**src/rtl/heart_beat_ctrl_pkg.sv**
```systemverilog
// Shared VGA constants and beat FSM state encoding for the heart display path.
// Contents:
//   SCR_W/SCR_H  - visible screen size in pixels
//   ROM_W/ROM_H  - heart artwork size in ROM texels
//   beat_state_t - beat sequencer states
//   centre_pos   - top/left offset that centres scaled art on one axis
package heart_beat_ctrl_pkg;

    localparam int SCR_W = 640;
    localparam int SCR_H = 480;
    localparam int ROM_W = 100;
    localparam int ROM_H = 92;

    typedef enum logic [1:0] {
        LUB  = 2'd0,
        GAP  = 2'd1,
        DUB  = 2'd2,
        REST = 2'd3
    } beat_state_t;

    // (scr - rom*eff)/2 in 11-bit unsigned; the legal size range keeps the
    // subtraction non-negative, so the shifted result always fits 10 bits.
    function automatic logic [9:0] centre_pos(input int scr, input int rom,
                                              input logic [3:0] eff);
        logic [10:0] span;
        logic [10:0] diff;
        span = 11'(rom) * {7'd0, eff};
        diff = 11'(scr) - span;
        return diff[10:1];
    endfunction

endpackage

```
**src/rtl/heart_beat_ctrl_btn_repeat.sv**
```systemverilog
// Button conditioner: 2-FF synchroniser, tick-rate debounce and auto-repeat.
// Ports:
//   clk, rst  - clock, async active-high reset
//   btn_raw   - asynchronous raw button
//   tick      - one-cycle prescaler strobe; all debounce timing is in ticks
//   step      - one-cycle pulse (coincident with tick) per accepted step
module btn_repeat #(
    parameter int DB_TICKS     = 3,
    parameter int REPEAT_TICKS = 25
) (
    input  logic clk,
    input  logic rst,
    input  logic btn_raw,
    input  logic tick,
    output logic step
);

    localparam int DBW = $clog2(DB_TICKS + 1);
    localparam int RPW = $clog2(REPEAT_TICKS + 1);
    localparam logic [DBW-1:0] DB_FULL = DBW'(DB_TICKS);
    localparam logic [RPW-1:0] RP_LOAD = RPW'(REPEAT_TICKS);
    localparam logic [RPW-1:0] RP_ONE  = RPW'(1);

    logic [1:0]     sync_q;
    logic [DBW-1:0] db_cnt_q, db_cnt_d;
    logic [RPW-1:0] rpt_q, rpt_d;
    logic           step_d;

    always_comb begin
        db_cnt_d = db_cnt_q;
        rpt_d    = rpt_q;
        step_d   = 1'b0;
        if (tick) begin
            if (!sync_q[1]) begin
                // any low sample restarts both debounce and repeat timing
                db_cnt_d = '0;
                rpt_d    = '0;
            end else if (db_cnt_q != DB_FULL) begin
                db_cnt_d = db_cnt_q + 1'b1;
                if (db_cnt_d == DB_FULL) begin
                    step_d = 1'b1;
                    rpt_d  = RP_LOAD;
                end
            end else if (rpt_q == RP_ONE) begin
                step_d = 1'b1;
                rpt_d  = RP_LOAD;
            end else begin
                rpt_d = rpt_q - 1'b1;
            end
        end
    end

    assign step = step_d;

    always_ff @(posedge clk or posedge rst) begin
        if (rst) begin
            sync_q   <= 2'b00;
            db_cnt_q <= '0;
            rpt_q    <= '0;
        end else begin
            sync_q   <= {sync_q[0], btn_raw};
            db_cnt_q <= db_cnt_d;
            rpt_q    <= rpt_d;
        end
    end

endmodule

```
**src/rtl/heart_beat_ctrl.sv**
```systemverilog
// Heart display controller: lub-dub beat sequencer, size buttons, centring.
// Ports:
//   clk, rst           - pixel clock, async active-high reset
//   inc_size, dec_size - raw size buttons (asynchronous)
//   mode               - 0: on/off blink, 1: big/small pulse
//   beat               - beat pattern
//   size               - base pixel size
//   wpixel, hpixel     - effective pixel width/height
//   x_scr, y_scr       - heart left column / top row
//   show               - heart visible
//
// state | meaning
// LUB   | first pulse, beat high for LUB_T ticks
// GAP   | beat low for GAP_T ticks
// DUB   | second pulse, beat high for DUB_T ticks
// REST  | beat low for REST_T ticks (reset state)
module heart_beat_ctrl
    import heart_beat_ctrl_pkg::*;
#(
    parameter int TICK_DIV     = 250000,
    parameter int LUB_T        = 12,
    parameter int GAP_T        = 10,
    parameter int DUB_T        = 10,
    parameter int REST_T       = 48,
    parameter int DB_TICKS     = 3,
    parameter int REPEAT_TICKS = 25,
    parameter int MIN_SIZE     = 1,
    parameter int MAX_SIZE     = 4
) (
    input  logic       clk,
    input  logic       rst,
    input  logic       inc_size,
    input  logic       dec_size,
    input  logic       mode,
    output logic       beat,
    output logic [3:0] size,
    output logic [3:0] wpixel,
    output logic [3:0] hpixel,
    output logic [9:0] x_scr,
    output logic [9:0] y_scr,
    output logic       show
);

    localparam int PW = $clog2(TICK_DIV + 1);
    localparam logic [PW-1:0] PRESC_LAST = PW'(TICK_DIV - 1);

    localparam int T_AB  = (LUB_T > GAP_T) ? LUB_T : GAP_T;
    localparam int T_CD  = (DUB_T > REST_T) ? DUB_T : REST_T;
    localparam int T_MAX = (T_AB > T_CD) ? T_AB : T_CD;
    localparam int DW    = $clog2(T_MAX + 1);

    localparam logic [3:0] SIZE_RST = 4'd3;
    localparam logic [3:0] MIN_SZ   = 4'(MIN_SIZE);
    localparam logic [3:0] MAX_SZ   = 4'(MAX_SIZE);
    localparam logic [9:0] X_RST    = centre_pos(SCR_W, ROM_W, SIZE_RST);
    localparam logic [9:0] Y_RST    = centre_pos(SCR_H, ROM_H, SIZE_RST);

    logic [PW-1:0] presc_q, presc_d;
    logic          tick;
    beat_state_t   state_q, state_d;
    logic [DW-1:0] dwell_q, dwell_d;
    logic          beat_q, beat_d;
    logic [3:0]    size_q, size_d;
    logic [3:0]    eff_q, eff_d;
    logic          show_q, show_d;
    logic [9:0]    x_q, x_d;
    logic [9:0]    y_q, y_d;
    logic          inc_step, dec_step;

    btn_repeat #(.DB_TICKS(DB_TICKS), .REPEAT_TICKS(REPEAT_TICKS)) u_inc (
        .clk(clk), .rst(rst), .btn_raw(inc_size), .tick(tick), .step(inc_step)
    );

    btn_repeat #(.DB_TICKS(DB_TICKS), .REPEAT_TICKS(REPEAT_TICKS)) u_dec (
        .clk(clk), .rst(rst), .btn_raw(dec_size), .tick(tick), .step(dec_step)
    );

    assign tick    = (presc_q == PRESC_LAST);
    assign presc_d = tick ? '0 : presc_q + 1'b1;

    always_comb begin
        state_d = state_q;
        dwell_d = dwell_q;
        beat_d  = beat_q;
        if (tick) begin
            if (dwell_q == DW'(1)) begin
                case (state_q)
                    LUB:     begin state_d = GAP;  dwell_d = DW'(GAP_T);  beat_d = 1'b0; end
                    GAP:     begin state_d = DUB;  dwell_d = DW'(DUB_T);  beat_d = 1'b1; end
                    DUB:     begin state_d = REST; dwell_d = DW'(REST_T); beat_d = 1'b0; end
                    default: begin state_d = LUB;  dwell_d = DW'(LUB_T);  beat_d = 1'b1; end
                endcase
            end else begin
                dwell_d = dwell_q - 1'b1;
            end
        end
    end

    // Simultaneous inc and dec steps cancel; in pulse mode steps are dropped.
    always_comb begin
        size_d = size_q;
        if (!mode && (inc_step != dec_step)) begin
            if (inc_step) begin
                if (size_q < MAX_SZ) size_d = size_q + 4'd1;
            end else if (size_q > MIN_SZ) begin
                size_d = size_q - 4'd1;
            end
        end
    end

    always_comb begin
        eff_d  = size_q + {3'b000, beat_q & mode};
        show_d = mode | beat_q;
        x_d    = centre_pos(SCR_W, ROM_W, eff_q);
        y_d    = centre_pos(SCR_H, ROM_H, eff_q);
    end

    always_ff @(posedge clk or posedge rst) begin
        if (rst) begin
            presc_q <= '0;
            state_q <= REST;
            dwell_q <= DW'(REST_T);
            beat_q  <= 1'b0;
            size_q  <= SIZE_RST;
            eff_q   <= SIZE_RST;
            show_q  <= 1'b0;
            x_q     <= X_RST;
            y_q     <= Y_RST;
        end else begin
            presc_q <= presc_d;
            state_q <= state_d;
            dwell_q <= dwell_d;
            beat_q  <= beat_d;
            size_q  <= size_d;
            eff_q   <= eff_d;
            show_q  <= show_d;
            x_q     <= x_d;
            y_q     <= y_d;
        end
    end

    assign beat   = beat_q;
    assign size   = size_q;
    assign wpixel = eff_q;
    assign hpixel = eff_q;
    assign x_scr  = x_q;
    assign y_scr  = y_q;
    assign show   = show_q;

endmodule

```
**config.mk**
```make
export PLATFORM = ihp-sg13g2
export DESIGN_NAME = heart_beat_ctrl
export DESIGN_NICKNAME = d
export VERILOG_FILES = /design/src/rtl/heart_beat_ctrl_pkg.sv /design/src/rtl/heart_beat_ctrl_btn_repeat.sv /design/src/rtl/heart_beat_ctrl.sv
export SDC_FILE = /design/constraint.sdc
export NUM_CORES = 1
export LEC_CHECK = 0
export BUFFER_PORTS_ARGS = -buffer_cell sg13g2_buf_2
export CORE_MARGIN = 20
export CORE_UTILIZATION = 50
export DETAILED_ROUTE_END_ITERATION = 16
export GPL_ROUTABILITY_DRIVEN = 1
export MAX_ROUTING_LAYER = Metal4
export PLACE_DENSITY_LB_ADDON = 0.05
export SYNTH_ARGS = -nofsm -noshare
export SYNTH_HDL_FRONTEND = slang
export SYNTH_HIERARCHICAL = 1
export SYNTH_SLANG_ARGS = --single-unit
```
**constraint.sdc**
```tcl
create_clock -name clk -period 4.9 [get_ports clk]
set_input_delay 0.735 -clock clk [delete_from_list [all_inputs] [get_ports clk]]
set_output_delay 0.735 -clock clk [all_outputs]
set_load 0.01 [all_outputs]
```
Word-level counts from Yosys, hierarchy flattened. Cells that the tools add are included.

Register bits: 74. Bits of input ports: 5. Output and inout bits: 34. Word-level logic and storage cells: 90.

$add $sub $neg: 11. Multipliers: 2. Magnitude comparators: 2. Equality and inequality tests: 16. Multiplexer cells: 30. Bitwise gates (word level): 2. Reductions and logical operators: 12.

Operators by type and width (number): $mux W5 (8); $add A18 B1 Y18 const B (1); $eq A18 B18 Y1 const B (1); $mul A5 B4 Y9 const A (2); $mux W18 (1); $mux W4 (3); $pmux W6 S2 (1); $mux W1 (11); $sub A10 B11 Y11 const A (1); $sub A9 B11 Y11 const A (1); $eq A5 B1 Y1 const B (2); $reduce_and A2 Y1 (5); $sub A5 B1 Y5 const B (2); $mux W2 (4); $ne A2 B2 Y1 const B (4); $eq A2 B2 Y1 const B (3); $eq A6 B1 Y1 const B (1); $mux W6 (1); $ne A3 B3 Y1 const B (2); $pmux W2 S3 (1); $sub A6 B1 Y6 const B (1); $add A2 B1 Y2 const B (2); $add A4 B1 Y4 (1); $add A4 B1 Y4 const B (1); 14 further kinds (15).

Depth between registers and ports, before layout. Gate-level depths: netlist of the first run.

Depth in word-level cells: 9. Mapped depth: 12. Gate-level depth less buffers: 11.

Modules after synthesis. Netlist of the first run, hierarchy kept.

By module, submodules not included: heart_beat_ctrl (instances 1, cells an instance 244, area each 4423.4 um^2); btn_repeat (instances 2, cells an instance 52, area each 874.5 um^2).

Least setup slack after synthesis of the first run. OpenSTA, ideal clock, no wires.

Path type: register to register. From: register presc_q[4]. To: register size_q[1] (netlist: size[1]). Setup time: 0.127 ns. Arrival time: 1.537 ns. Required time: 4.773 ns. Setup slack: 3.236 ns. Cell stages (with the launch flop): 13. Path buffers: 1. Path through: dfrbpq_1 > nor4_1 > nand4_1 > or3_1 > buf_4 > inv_4 > nand3_1 > nor2b_1 > nand2b_1 > a21o_1 > a21oi_1 > o21ai_1 > xnor2_1.

Word-level cells in the longest chain between the ends: 5.

Ends and longest elaborated chain: from (decl) (RTL line heart_beat_ctrl.sv:58) `logic [PW-1:0] presc_q, presc_d;`; from (signal assigned) (RTL line heart_beat_ctrl.sv:130) `presc_q <= presc_d;`; $eq A18 B18 Y1 * (RTL line heart_beat_ctrl.sv:78) `assign tick = (presc_q == PRESC_LAST);`; via tick (RTL line heart_beat_ctrl.sv:59) `logic tick;`; $mux W1 * (RTL line heart_beat_ctrl_btn_repeat.sv:33) `if (tick) begin`; via inc_step (RTL line heart_beat_ctrl.sv:68) `logic inc_step, dec_step;`; $ne A1 B1 Y1 (RTL line heart_beat_ctrl.sv:102) `if (!mode && (inc_step != dec_step)) begin`; $logic_and A1 B1 Y1 (RTL line heart_beat_ctrl.sv:102); $reduce_and A3 Y1 (no source line); to (signal assigned) (RTL line heart_beat_ctrl.sv:134) `size_q <= size_d;`; to (decl) (RTL line heart_beat_ctrl.sv:63) `logic [3:0] size_q, size_d;`.

The timed path passes the listed nets; every way through them passes the cells marked *. A chain may end at the register's enable or synchronous reset.

Final worst setup path of the first run.
From: register presc_q[4]. To: register size_q[2] (netlist: size[2]).

Same word-level chain as after synthesis.

==> flow_metrics.tcl, run 1 <==
set metrics [dict create \
    drt_first_iter_violations 135 \
    drcViolationCount 0 \
    grt_use_total_pct 7.90 \
    final_cells 414 \
    die-area_um2 22800 \
    synth-compound-area-share_pct 9.46 \
    cts_sinks 71 \
    syn_to_final_growth_pct 12.6 \
    synth_comb_area_leader "simple AND/OR/NAND/NOR gates" \
    antenna_found_initial 0 \
    hold_class "reg -> reg" \
    initial_core_util_pct 52.6 \
    critPathMaxStageDelay_ns 0.25 \
    viasPerCell 5.91 \
    final_common_cell "dfrbpq_1" \
    crit_buf_inv 3 \
    synthXorXnorAreaFrac_pct 7.29 \
    yosysSeqAreaShare_pct 56.4 \
    netlist_area_um2 6170 \
    finalNetCount 412 \
    final-setup-viol-count 0 \
    post-place-ws_ns 2.73 \
    status "complete, but fails checks" \
    crit_top_cell "buf_1" \
    cts_max_level 4 \
    wl_metal4_um 148 \
    tns_ns 0 \
    row_count 28 \
    rsz0062_at_grt "false" \
    intPower_mw 1.03 \
    cts_buffers 17 \
    postCtsSetupBuffers 0 \
    worstMarginPinSlew_ns 0.348 \
    power.switching_uw 171 \
    dpl_cell_area_um2 6510 \
    fin_ws_ns 2.72 \
    power_leakage_nw 334 \
    first_pass_iters 4 \
    maxCapViolations 0 \
    tap_cells 0 \
    port_buffers 36 \
    finalClockSkew_ns 0.00592 \
    tritoncts "done" \
    grt_pass1_vias 2502 \
    cts.path.max_buffers 2 \
    violations "fanout limit" \
    synth_area_per_cell_um2 17.7 \
    wl_um 8910 \
    slew-limit-headroom_pct 86.1 \
    drv_fanout 1 \
    post_cts_resized 0 \
    finalCriticalPeriod_ns 2.18 \
    synth_warnings 5 \
    yosysUniqueCellTypes 31 \
    final_area_um2 6950 \
    grt-ovfl-total 0 \
    antenna_left 0 \
    slew_viol_final 0 \
    wl_metal2_um 4960 \
    dp_hpwl_um 6510 \
    postLayoutCoreUtil_pct 59.2 \
    final_hold_viol_count 0 \
    final_cell_mix "71 x dfrbpq_1, 36 x buf_2, 35 x inv_1, 30 x nand2_1, 27 x o21ai_1" \
    arrival_ns 2.39 \
    powerDensity_nw_per_um2 173 \
    synth_seq_cells 71 \
    switching_share_pct 14.2 \
    clock_latency_ns 0.33 \
    vias 2447 \
    required_ns 5.11 \
    crit_slowest_cell "or3_1" \
    synth-main-ff-cell "dfrbpq_1" \
    seq_power_share_pct 64.4 \
    fmax_ghz 0.460 \
    pin_count 39 \
    wl_per_cell_um 21.5 \
    path_cells "nor4_1 > nand4_1 > or3_1 > inv_4 > buf_1 > buf_1 > nand3_1 > nor2b_1 > nand3b_1 > a21oi_1 > nand2_1 > xnor2_1" \
    core-area_um2 11700 \
    cts_hold_buf 0 \
    drive_gt1_share_pct 13.8 \
    dp_cells 388 \
    synthMuxAreaShare_pct 1.18 \
    vdd_ir_drop_max_mv 1.69 \
    start_kind "register" \
    clk_pin_slew_ns 0.03 \
    dieWidth_um 151 \
    synthSimpleGateAreaFrac_pct 20.7 \
    cpLargestDelayFamily "simple AND/OR/NAND/NOR gates" \
    grt_max_degree 17 \
    cts-root-buf "buf_4" \
    route.metal3.wl_um 3800 \
    clock_power_share_pct 33.8 \
    grt_pass1_wl_um 14800 \
    antenna_cells 0 \
    cp-end-kind "register" \
    fin_crit_sh_pct 44.4 \
    place_congestion 0.577 \
    die_h_um 151 \
    path_max_fanout 8 \
    crit_type "reg -> reg" \
    synthCells 348 \
    combPwrFrac_pct 1.7 \
]
==> metrics by stage <==
step                power [mW]  hold slack (ns)
CTS                       1.21            0.194
floorplan                0.796            0.184
global route              1.24            0.201
detailed placement       0.804            0.184
finish                    1.20            0.193
global placement         0.804            0.184
==> layer usage <==
metal | global-route usage [%] | share of wire, % | up-vias
Metal1 | - | - | 1349
Metal3 | 8.68 | 43 | 24
Metal4 | 0 | 1.7 | 0
Metal2 | 14.8 | 56 | 1074
Metal5 | - | 0 | -
==> worst paths after layout <==
| check | cells after the start | from | to | slack [ns] |
|---|---|---|---|---|
| worst min register to register | 0 | u_inc/sync_q[0]$_DFF_PP0_ | u_inc/sync_q[1]$_DFF_PP0_ | 0.19 |
| min in group asynchronous | 2 | rst | u_inc/rpt_q[4]$_DFFE_PP0P_ | 0.64 |
| worst min-delay path | 0 | u_inc/sync_q[0]$_DFF_PP0_ | u_inc/sync_q[1]$_DFF_PP0_ | 0.19 |
| worst max-delay path | 12 | presc_q[4]$_DFF_PP0_ | size[2]$_DFFE_PP0P_ | 2.72 |
| worst max register to register | 12 | presc_q[4]$_DFF_PP0_ | size[2]$_DFFE_PP0P_ | 2.72 |
| max in group asynchronous | 6 | rst | y_scr[7]$_DFF_PP0_ | 3.25 |
==> worst reg2reg max path, stage delays in order, from the launching register on <==
cell and delay, ns:
dfrbpq_1 0.21, nor4_1 0.16, nand4_1 0.18, or3_1 0.25, inv_4 0.06, buf_1 0.13
buf_1 0.18, nand3_1 0.16, nor2b_1 0.21, nand3b_1 0.13, a21oi_1 0.19, nand2_1 0.10
xnor2_1 0.10
==> synthesized netlist by cell type (12+ instances only) <==
| cell | instances | share of area, % |
|---|---|---|
| xor2_1 | 16 | 3.8 |
| nand2_1 | 30 | 3.5 |
| inv_1 | 26 | 2.3 |
| nor2b_1 | 12 | 1.8 |
| a21oi_1 | 12 | 1.8 |
| o21ai_1 | 27 | 4.0 |
| nor2_1 | 25 | 2.9 |
| dfrbpq_1 | 71 | 56 |
| buf_1 | 15 | 1.8 |
| nand2b_1 | 14 | 2.1 |
| xnor2_1 | 15 | 3.5 |
==> power groups by stage <==
| stage | combinational, mW | clock, mW | sequential, mW |
|---|---|---|---|
| 3_3_place_gp | 0.0213 | 0 | 0.783 |
| 3_5_place_dp | 0.0213 | 0 | 0.783 |
| 4_1_cts | 0.0214 | 0.417 | 0.775 |
| 5_1_grt | 0.0234 | 0.442 | 0.775 |
| 6_report | 0.0207 | 0.407 | 0.776 |
| 2_1_floorplan | 0.0120 | 0 | 0.784 |
==> flip-flops by register name, indices dropped and copies added, names as in the netlist, 4 cells and up <==
signal	count
presc_q	18
y_scr	9
x_scr	8
dwell_q	6
u_dec/rpt_q	5
u_inc/rpt_q	5
hpixel	4
size	4
==> cells by family (layout without fill, tap and decap cells) <==
kind of cell	count (synthesis)	in the layout
AOI/OAI and AO/OA	57	57
xor gates and xnor gates	31	31
buffers and inverters	45	110
DFF	71	71
muxes	4	4
other	1	2
and+or+nand+nor	139	139
==> area by class of cell <==
| type | instances | area (µm²) |
|---|---|---|
| Clock buffer | 17 | 392 |
| Clock inverter | 9 | 49.0 |
| Fill cell | 633 | 4790 |
| Inverter | 27 | 152 |
| Multi-Input combinational cell | 231 | 2380 |
| Sequential cell | 71 | 3480 |
| Tie cell | 2 | 14.5 |
| Timing Repair Buffer | 57 | 479 |
No activity file was read; power rests on OpenSTA's default activity.
==> run 2, diff against run 1 <==
==> constraint.sdc (replaced) <==
create_clock -name clk -period 2 [get_ports clk]
set_input_delay 0.3 -clock clk [delete_from_list [all_inputs] [get_ports clk]]
set_output_delay 0.3 -clock clk [all_outputs]
set_load 0.01 [all_outputs]
==> flow_metrics.tcl, run 2 (synthesized netlist as in run 1, its figures left out) <==
set metrics [dict create \
    start_kind "register" \
    finalClockSkew_ns 0.00522 \
    cpLargestDelayFamily "simple AND/OR/NAND/NOR gates" \
    dieWidth_um 151 \
    intPower_mw 2.53 \
    finalCriticalPeriod_ns 1.78 \
    drcViolationCount 0 \
    worstMarginPinSlew_ns 0.348 \
    cp-end-kind "register" \
    cts-root-buf "buf_4" \
    tritoncts "done" \
    cts_buffers 17 \
    antenna_found_initial 0 \
    finalNetCount 414 \
    power_leakage_nw 341 \
    slew_viol_final 0 \
    largest_register "presc_q" \
    clk_pin_slew_ns 0.03 \
    grt_use_total_pct 7.76 \
    critPathMaxStageDelay_ns 0.23 \
    grt_pass1_wl_um 14500 \
    cts_sinks 71 \
    tns_ns 0 \
    maxCapViolations 0 \
    multi_input_area_um2 2380 \
    final-setup-viol-count 0 \
    largest_reg_flops 18 \
    row_count 28 \
    final_hold_viol_count 0 \
    grt_pass1_vias 2490 \
    antenna_cells 0 \
    path_cells "nor4_1 > nand4_1 > or3_1 > inv_4 > nand3_1 > nor2b_1 > nand3b_1 > a21oi_1 > nand2_1 > xnor2_1" \
    grt-ovfl-total 0 \
    clock_latency_ns 0.33 \
    postLayoutCoreUtil_pct 59.3 \
    combPwrFrac_pct 1.8 \
    cts_max_level 4 \
    seq_power_share_pct 64.6 \
    slew-limit-headroom_pct 86.1 \
    postCtsSetupBuffers 0 \
    pin_count 39 \
    drv_fanout 1 \
    power.switching_uw 413 \
    grt_max_degree 17 \
    required_ns 2.21 \
    tap_cells 0 \
    path_max_fanout 5 \
    metal2_usage_pct 13.8 \
    first_pass_iters 4 \
    drt_first_iter_violations 138 \
    crit_buf_inv 1 \
    busiest_layer "Metal2" \
    cts.path.max_buffers 2 \
    drive_gt1_share_pct 13.7 \
    crit_slowest_cell "or3_1" \
    cts_hold_buf 0 \
    violations "fanout limit" \
    fillers 597 \
    wl_um 8880 \
    hold_class "in -> reg" \
    viasPerCell 5.89 \
    switching_share_pct 14.1 \
    crit_type "reg -> reg" \
    place_congestion 0.577 \
    vdd_ir_drop_max_mv 3.46 \
    die_h_um 151 \
    dp_hpwl_um 6560 \
    clock_power_share_pct 33.6 \
    wl_per_cell_um 21.4 \
    port_buffers 36 \
    initial_core_util_pct 52.6 \
    fmax_ghz 0.561 \
    metal4_usage_pct 0 \
    status "complete, but fails checks" \
    final_common_cell "dfrbpq_1" \
    syn_to_final_growth_pct 12.8 \
    die-area_um2 22800 \
    final_cell_mix "71 x dfrbpq_1, 36 x buf_2, 35 x inv_1, 30 x nand2_1, 27 x o21ai_1" \
    vias 2450 \
    rsz0062_at_grt "false" \
    fin_crit_sh_pct 89.1 \
    regArea_um2 3480 \
    arrival_ns 1.99 \
    post_cts_resized 0 \
    grt_util_metal3_pct 9.11 \
    antenna_left 0 \
    core-area_um2 11700 \
    powerDensity_nw_per_um2 423 \
]
-- run 2: changes by cell type in the layout (fill, tap and decap cells not counted) --
cell	before	now
buf_1	21	23
-- run 2: metrics by stage --
stage	setup WS, ns	power, mW	hold WS, ns	cell area [µm²]	instances
5_1_grt	0.0231	3.03	0.0120	6960	416
3_3_place_gp	0.290	1.97	0.186	6520	390
4_1_cts	0.224	2.97	0.0389	6960	416
3_5_place_dp	0.241	1.97	0.186	6520	390
2_1_floorplan	0.336	1.95	0.184	6180	349
6_report	0.218	2.94	0.0586	6960	416
-- run 2: layout make-up --
class	count	area share [%]
Sequential cell	71	50.0
Multi-Input combinational cell	231	34.2
Timing Repair Buffer	59	7.09
Clock buffer	17	5.63
Inverter	27	2.19
Clock inverter	9	0.704
Tie cell	2	0.208
-- run 2: metal layers --
layer   vias to the layer above  share of wire (%)  routed length, µm
Metal1                     1344                  -                  -
Metal2                     1072                 55               4850
Metal3                       34                 44               3880
Metal4                        0                1.7                151
Metal5                        -                  0                  0
-- run 2: worst register-to-register path, stage delays in order (launching register included) --
cell      delay, ns
dfrbpq_1       0.21
nor4_1         0.17
nand4_1        0.17
or3_1          0.23
inv_4          0.05
nand3_1        0.13
nor2b_1        0.21
nand3b_1       0.13
a21oi_1        0.18
nand2_1        0.09
xnor2_1        0.10
-- run 2: final timing paths --
path                                           startpoint                   endpoint  slack, ns  depth (start not counted)
worst max-delay path                 presc_q[4]$_DFF_PP0_        size[2]$_DFFE_PP0P_       0.22                         10
worst min-delay path                             dec_size  u_dec/sync_q[0]$_DFF_PP0_       0.06                          1
worst max register to register       presc_q[4]$_DFF_PP0_        size[2]$_DFFE_PP0P_       0.22                         10
worst min register to register  u_inc/sync_q[0]$_DFF_PP0_  u_inc/sync_q[1]$_DFF_PP0_       0.20                          0
max in group asynchronous                             rst       presc_q[2]$_DFF_PP0_       1.21                          4
min in group asynchronous                             rst  u_dec/sync_q[0]$_DFF_PP0_       0.19                          2
-- run 2: power groups by stage --
stage / Clock (mW) / Sequential, mW / Combinational, mW
floorplan: 0 / 1.92 / 0.0293
global placement: 0 / 1.92 / 0.0533
CTS: 1.02 / 1.90 / 0.0542
finish: 0.989 / 1.90 / 0.0527
detailed placement: 0 / 1.92 / 0.0542
global route: 1.07 / 1.90 / 0.0592
==> run 3, diff against run 2 <==
--- a/config.mk
+++ b/config.mk
@@ -6,10 +6,12 @@
 export NUM_CORES = 1
 export LEC_CHECK = 0
 export BUFFER_PORTS_ARGS = -buffer_cell sg13g2_buf_2
+export CELL_PAD_IN_SITES_DETAIL_PLACEMENT = 1
+export CELL_PAD_IN_SITES_GLOBAL_PLACEMENT = 2
 export CORE_MARGIN = 20
-export CORE_UTILIZATION = 50
+export CORE_UTILIZATION = 37
+export CTS_BUF_LIST = sg13g2_buf_8
 export DETAILED_ROUTE_END_ITERATION = 16
-export GPL_ROUTABILITY_DRIVEN = 1
 export MAX_ROUTING_LAYER = Metal4
 export PLACE_DENSITY_LB_ADDON = 0.05
 export SYNTH_ARGS = -nofsm -noshare
==> flow_metrics.tcl, run 3 (synthesized netlist as in run 1, its figures left out) <==
set metrics [dict create \
    required_ns 2.11 \
    cts_hold_buf 0 \
    grt_use_total_pct 7.29 \
    fin_ws_ns 0.249 \
    postLayoutCoreUtil_pct 43.5 \
    vdd_ir_drop_max_mv 3.92 \
    antenna_left 0 \
    wl_um 10200 \
    power_leakage_nw 566 \
    viasPerCell 5.97 \
    die_h_um 169 \
    first_pass_iters 4 \
    core-area_um2 16000 \
    grt_pass1_wl_um 17100 \
    violations "fanout limit" \
    cts_buffers 17 \
    largest_register "presc_q" \
    row_count 33 \
    drive_gt1_share_pct 14.2 \
    place_congestion 0.574 \
    cts.path.max_buffers 2 \
    path_max_fanout 6 \
    cts_max_level 4 \
    cp-end-kind "register" \
    vias 2484 \
    tritoncts "done" \
    powerDensity_nw_per_um2 427 \
    wl_metal4_um 15 \
    syn_to_final_growth_pct 13.1 \
    dieWidth_um 169 \
    status "complete, but fails checks" \
    antenna_found_initial 0 \
    final-setup-viol-count 0 \
    port_buffers 36 \
    grt-ovfl-total 0 \
    initial_core_util_pct 38.5 \
    fmax_ghz 0.571 \
    regArea_um2 3480 \
    wl_metal2_um 5910 \
    maxCapViolations 0 \
    cts-root-buf "buf_8" \
    slew-limit-headroom_pct 84.5 \
    crit_type "reg -> reg" \
    hold_class "in -> reg" \
    finalNetCount 414 \
    drcViolationCount 0 \
    pin_count 39 \
    drt_first_iter_violations 90 \
    antenna_cells 0 \
    arrival_ns 1.86 \
    die-area_um2 28600 \
    grt_pass1_vias 2742 \
    tns_ns 0 \
    cts_sinks 71 \
    clk_pin_slew_ns 0.03 \
    clock_latency_ns 0.23 \
    final_cell_mix "71 x dfrbpq_1, 36 x buf_2, 35 x inv_1, 30 x nand2_1, 27 x o21ai_1" \
    final_hold_viol_count 0 \
    wl_per_cell_um 24.5 \
    tap_cells 0 \
    totalPowerFinal_mw 2.98 \
    drv_fanout 1 \
    largest_reg_flops 18 \
    finalClockSkew_ns 0.00563 \
    multi_input_area_um2 2390 \
    finalCriticalPeriod_ns 1.75 \
    start_kind "register" \
    worstMarginPinSlew_ns 0.389 \
    grt_max_degree 17 \
    slew_viol_final 0 \
    post-place-ws_ns 0.187 \
    fin_crit_sh_pct 87.6 \
    route.metal3.wl_um 4270 \
    final_common_cell "dfrbpq_1" \
    rsz0062_at_grt "false" \
    fillers 1097 \
    dp_hpwl_um 7560 \
]
-- run 3: layout make-up --
type	instances	share of cell area, %
Clock buffer	17	5.74
Clock inverter	9	0.702
Inverter	27	2.18
Multi-Input combinational cell	231	34.2
Sequential cell	71	49.8
Tie cell	2	0.208
Timing Repair Buffer	59	7.17
-- run 3: metrics by stage --
step	instance area, µm²	hold WS (ns)	std cells
final	6980	0.162	416
after detailed placement	6530	0.185	390
after global placement	6530	0.186	390
after floorplan	6180	0.184	349
after global routing	6980	0.133	416
after CTS	6980	0.145	416
-- run 3: final timing paths --
check | start | endpoint | slack, ns | cells past startpoint
worst max-delay path | presc_q[4]$_DFF_PP0_ | size[2]$_DFFE_PP0P_ | 0.25 | 11
worst min-delay path | inc_size | u_inc/sync_q[0]$_DFF_PP0_ | 0.16 | 1
worst max register to register | presc_q[4]$_DFF_PP0_ | size[2]$_DFFE_PP0P_ | 0.25 | 11
worst min register to register | u_dec/sync_q[0]$_DFF_PP0_ | u_dec/sync_q[1]$_DFF_PP0_ | 0.19 | 0
max in group asynchronous | rst | presc_q[2]$_DFF_PP0_ | 1.11 | 4
min in group asynchronous | rst | u_dec/sync_q[0]$_DFF_PP0_ | 0.30 | 2
-- run 3: where the power goes --
part / switching (mW) / internal (mW)
Clock: 0.391 / 0.631
Combinational: 0.0352 / 0.0193
Sequential: 0.00455 / 1.90
-- run 3: routing by layer --
metal | up-vias | share of wire, % | track usage (%)
Metal4 | 0 | 0.15 | 0
Metal5 | - | 0 | -
Metal2 | 1124 | 58 | 13.8
Metal1 | 1352 | - | -
Metal3 | 8 | 42 | 7.87
-- run 3: worst max-delay path, cell delays in order, from the launching register on --
cell and delay, ns:
dfrbpq_1 0.21, nor4_1 0.17, nand4_1 0.17, or3_1 0.24
inv_4 0.06, nand3_1 0.14, nor2b_1 0.11, nand2b_1 0.07
a21o_1 0.11, a21oi_1 0.15, nand2_1 0.10, xnor2_1 0.10
-- run 3: repair_timing --
| action | CTS | global route |
|---|---|---|
| endpoints found under the setup margin | 0 | 2 |
| setup buffers | 0 | 0 |
| resized for setup | 0 | 1 |
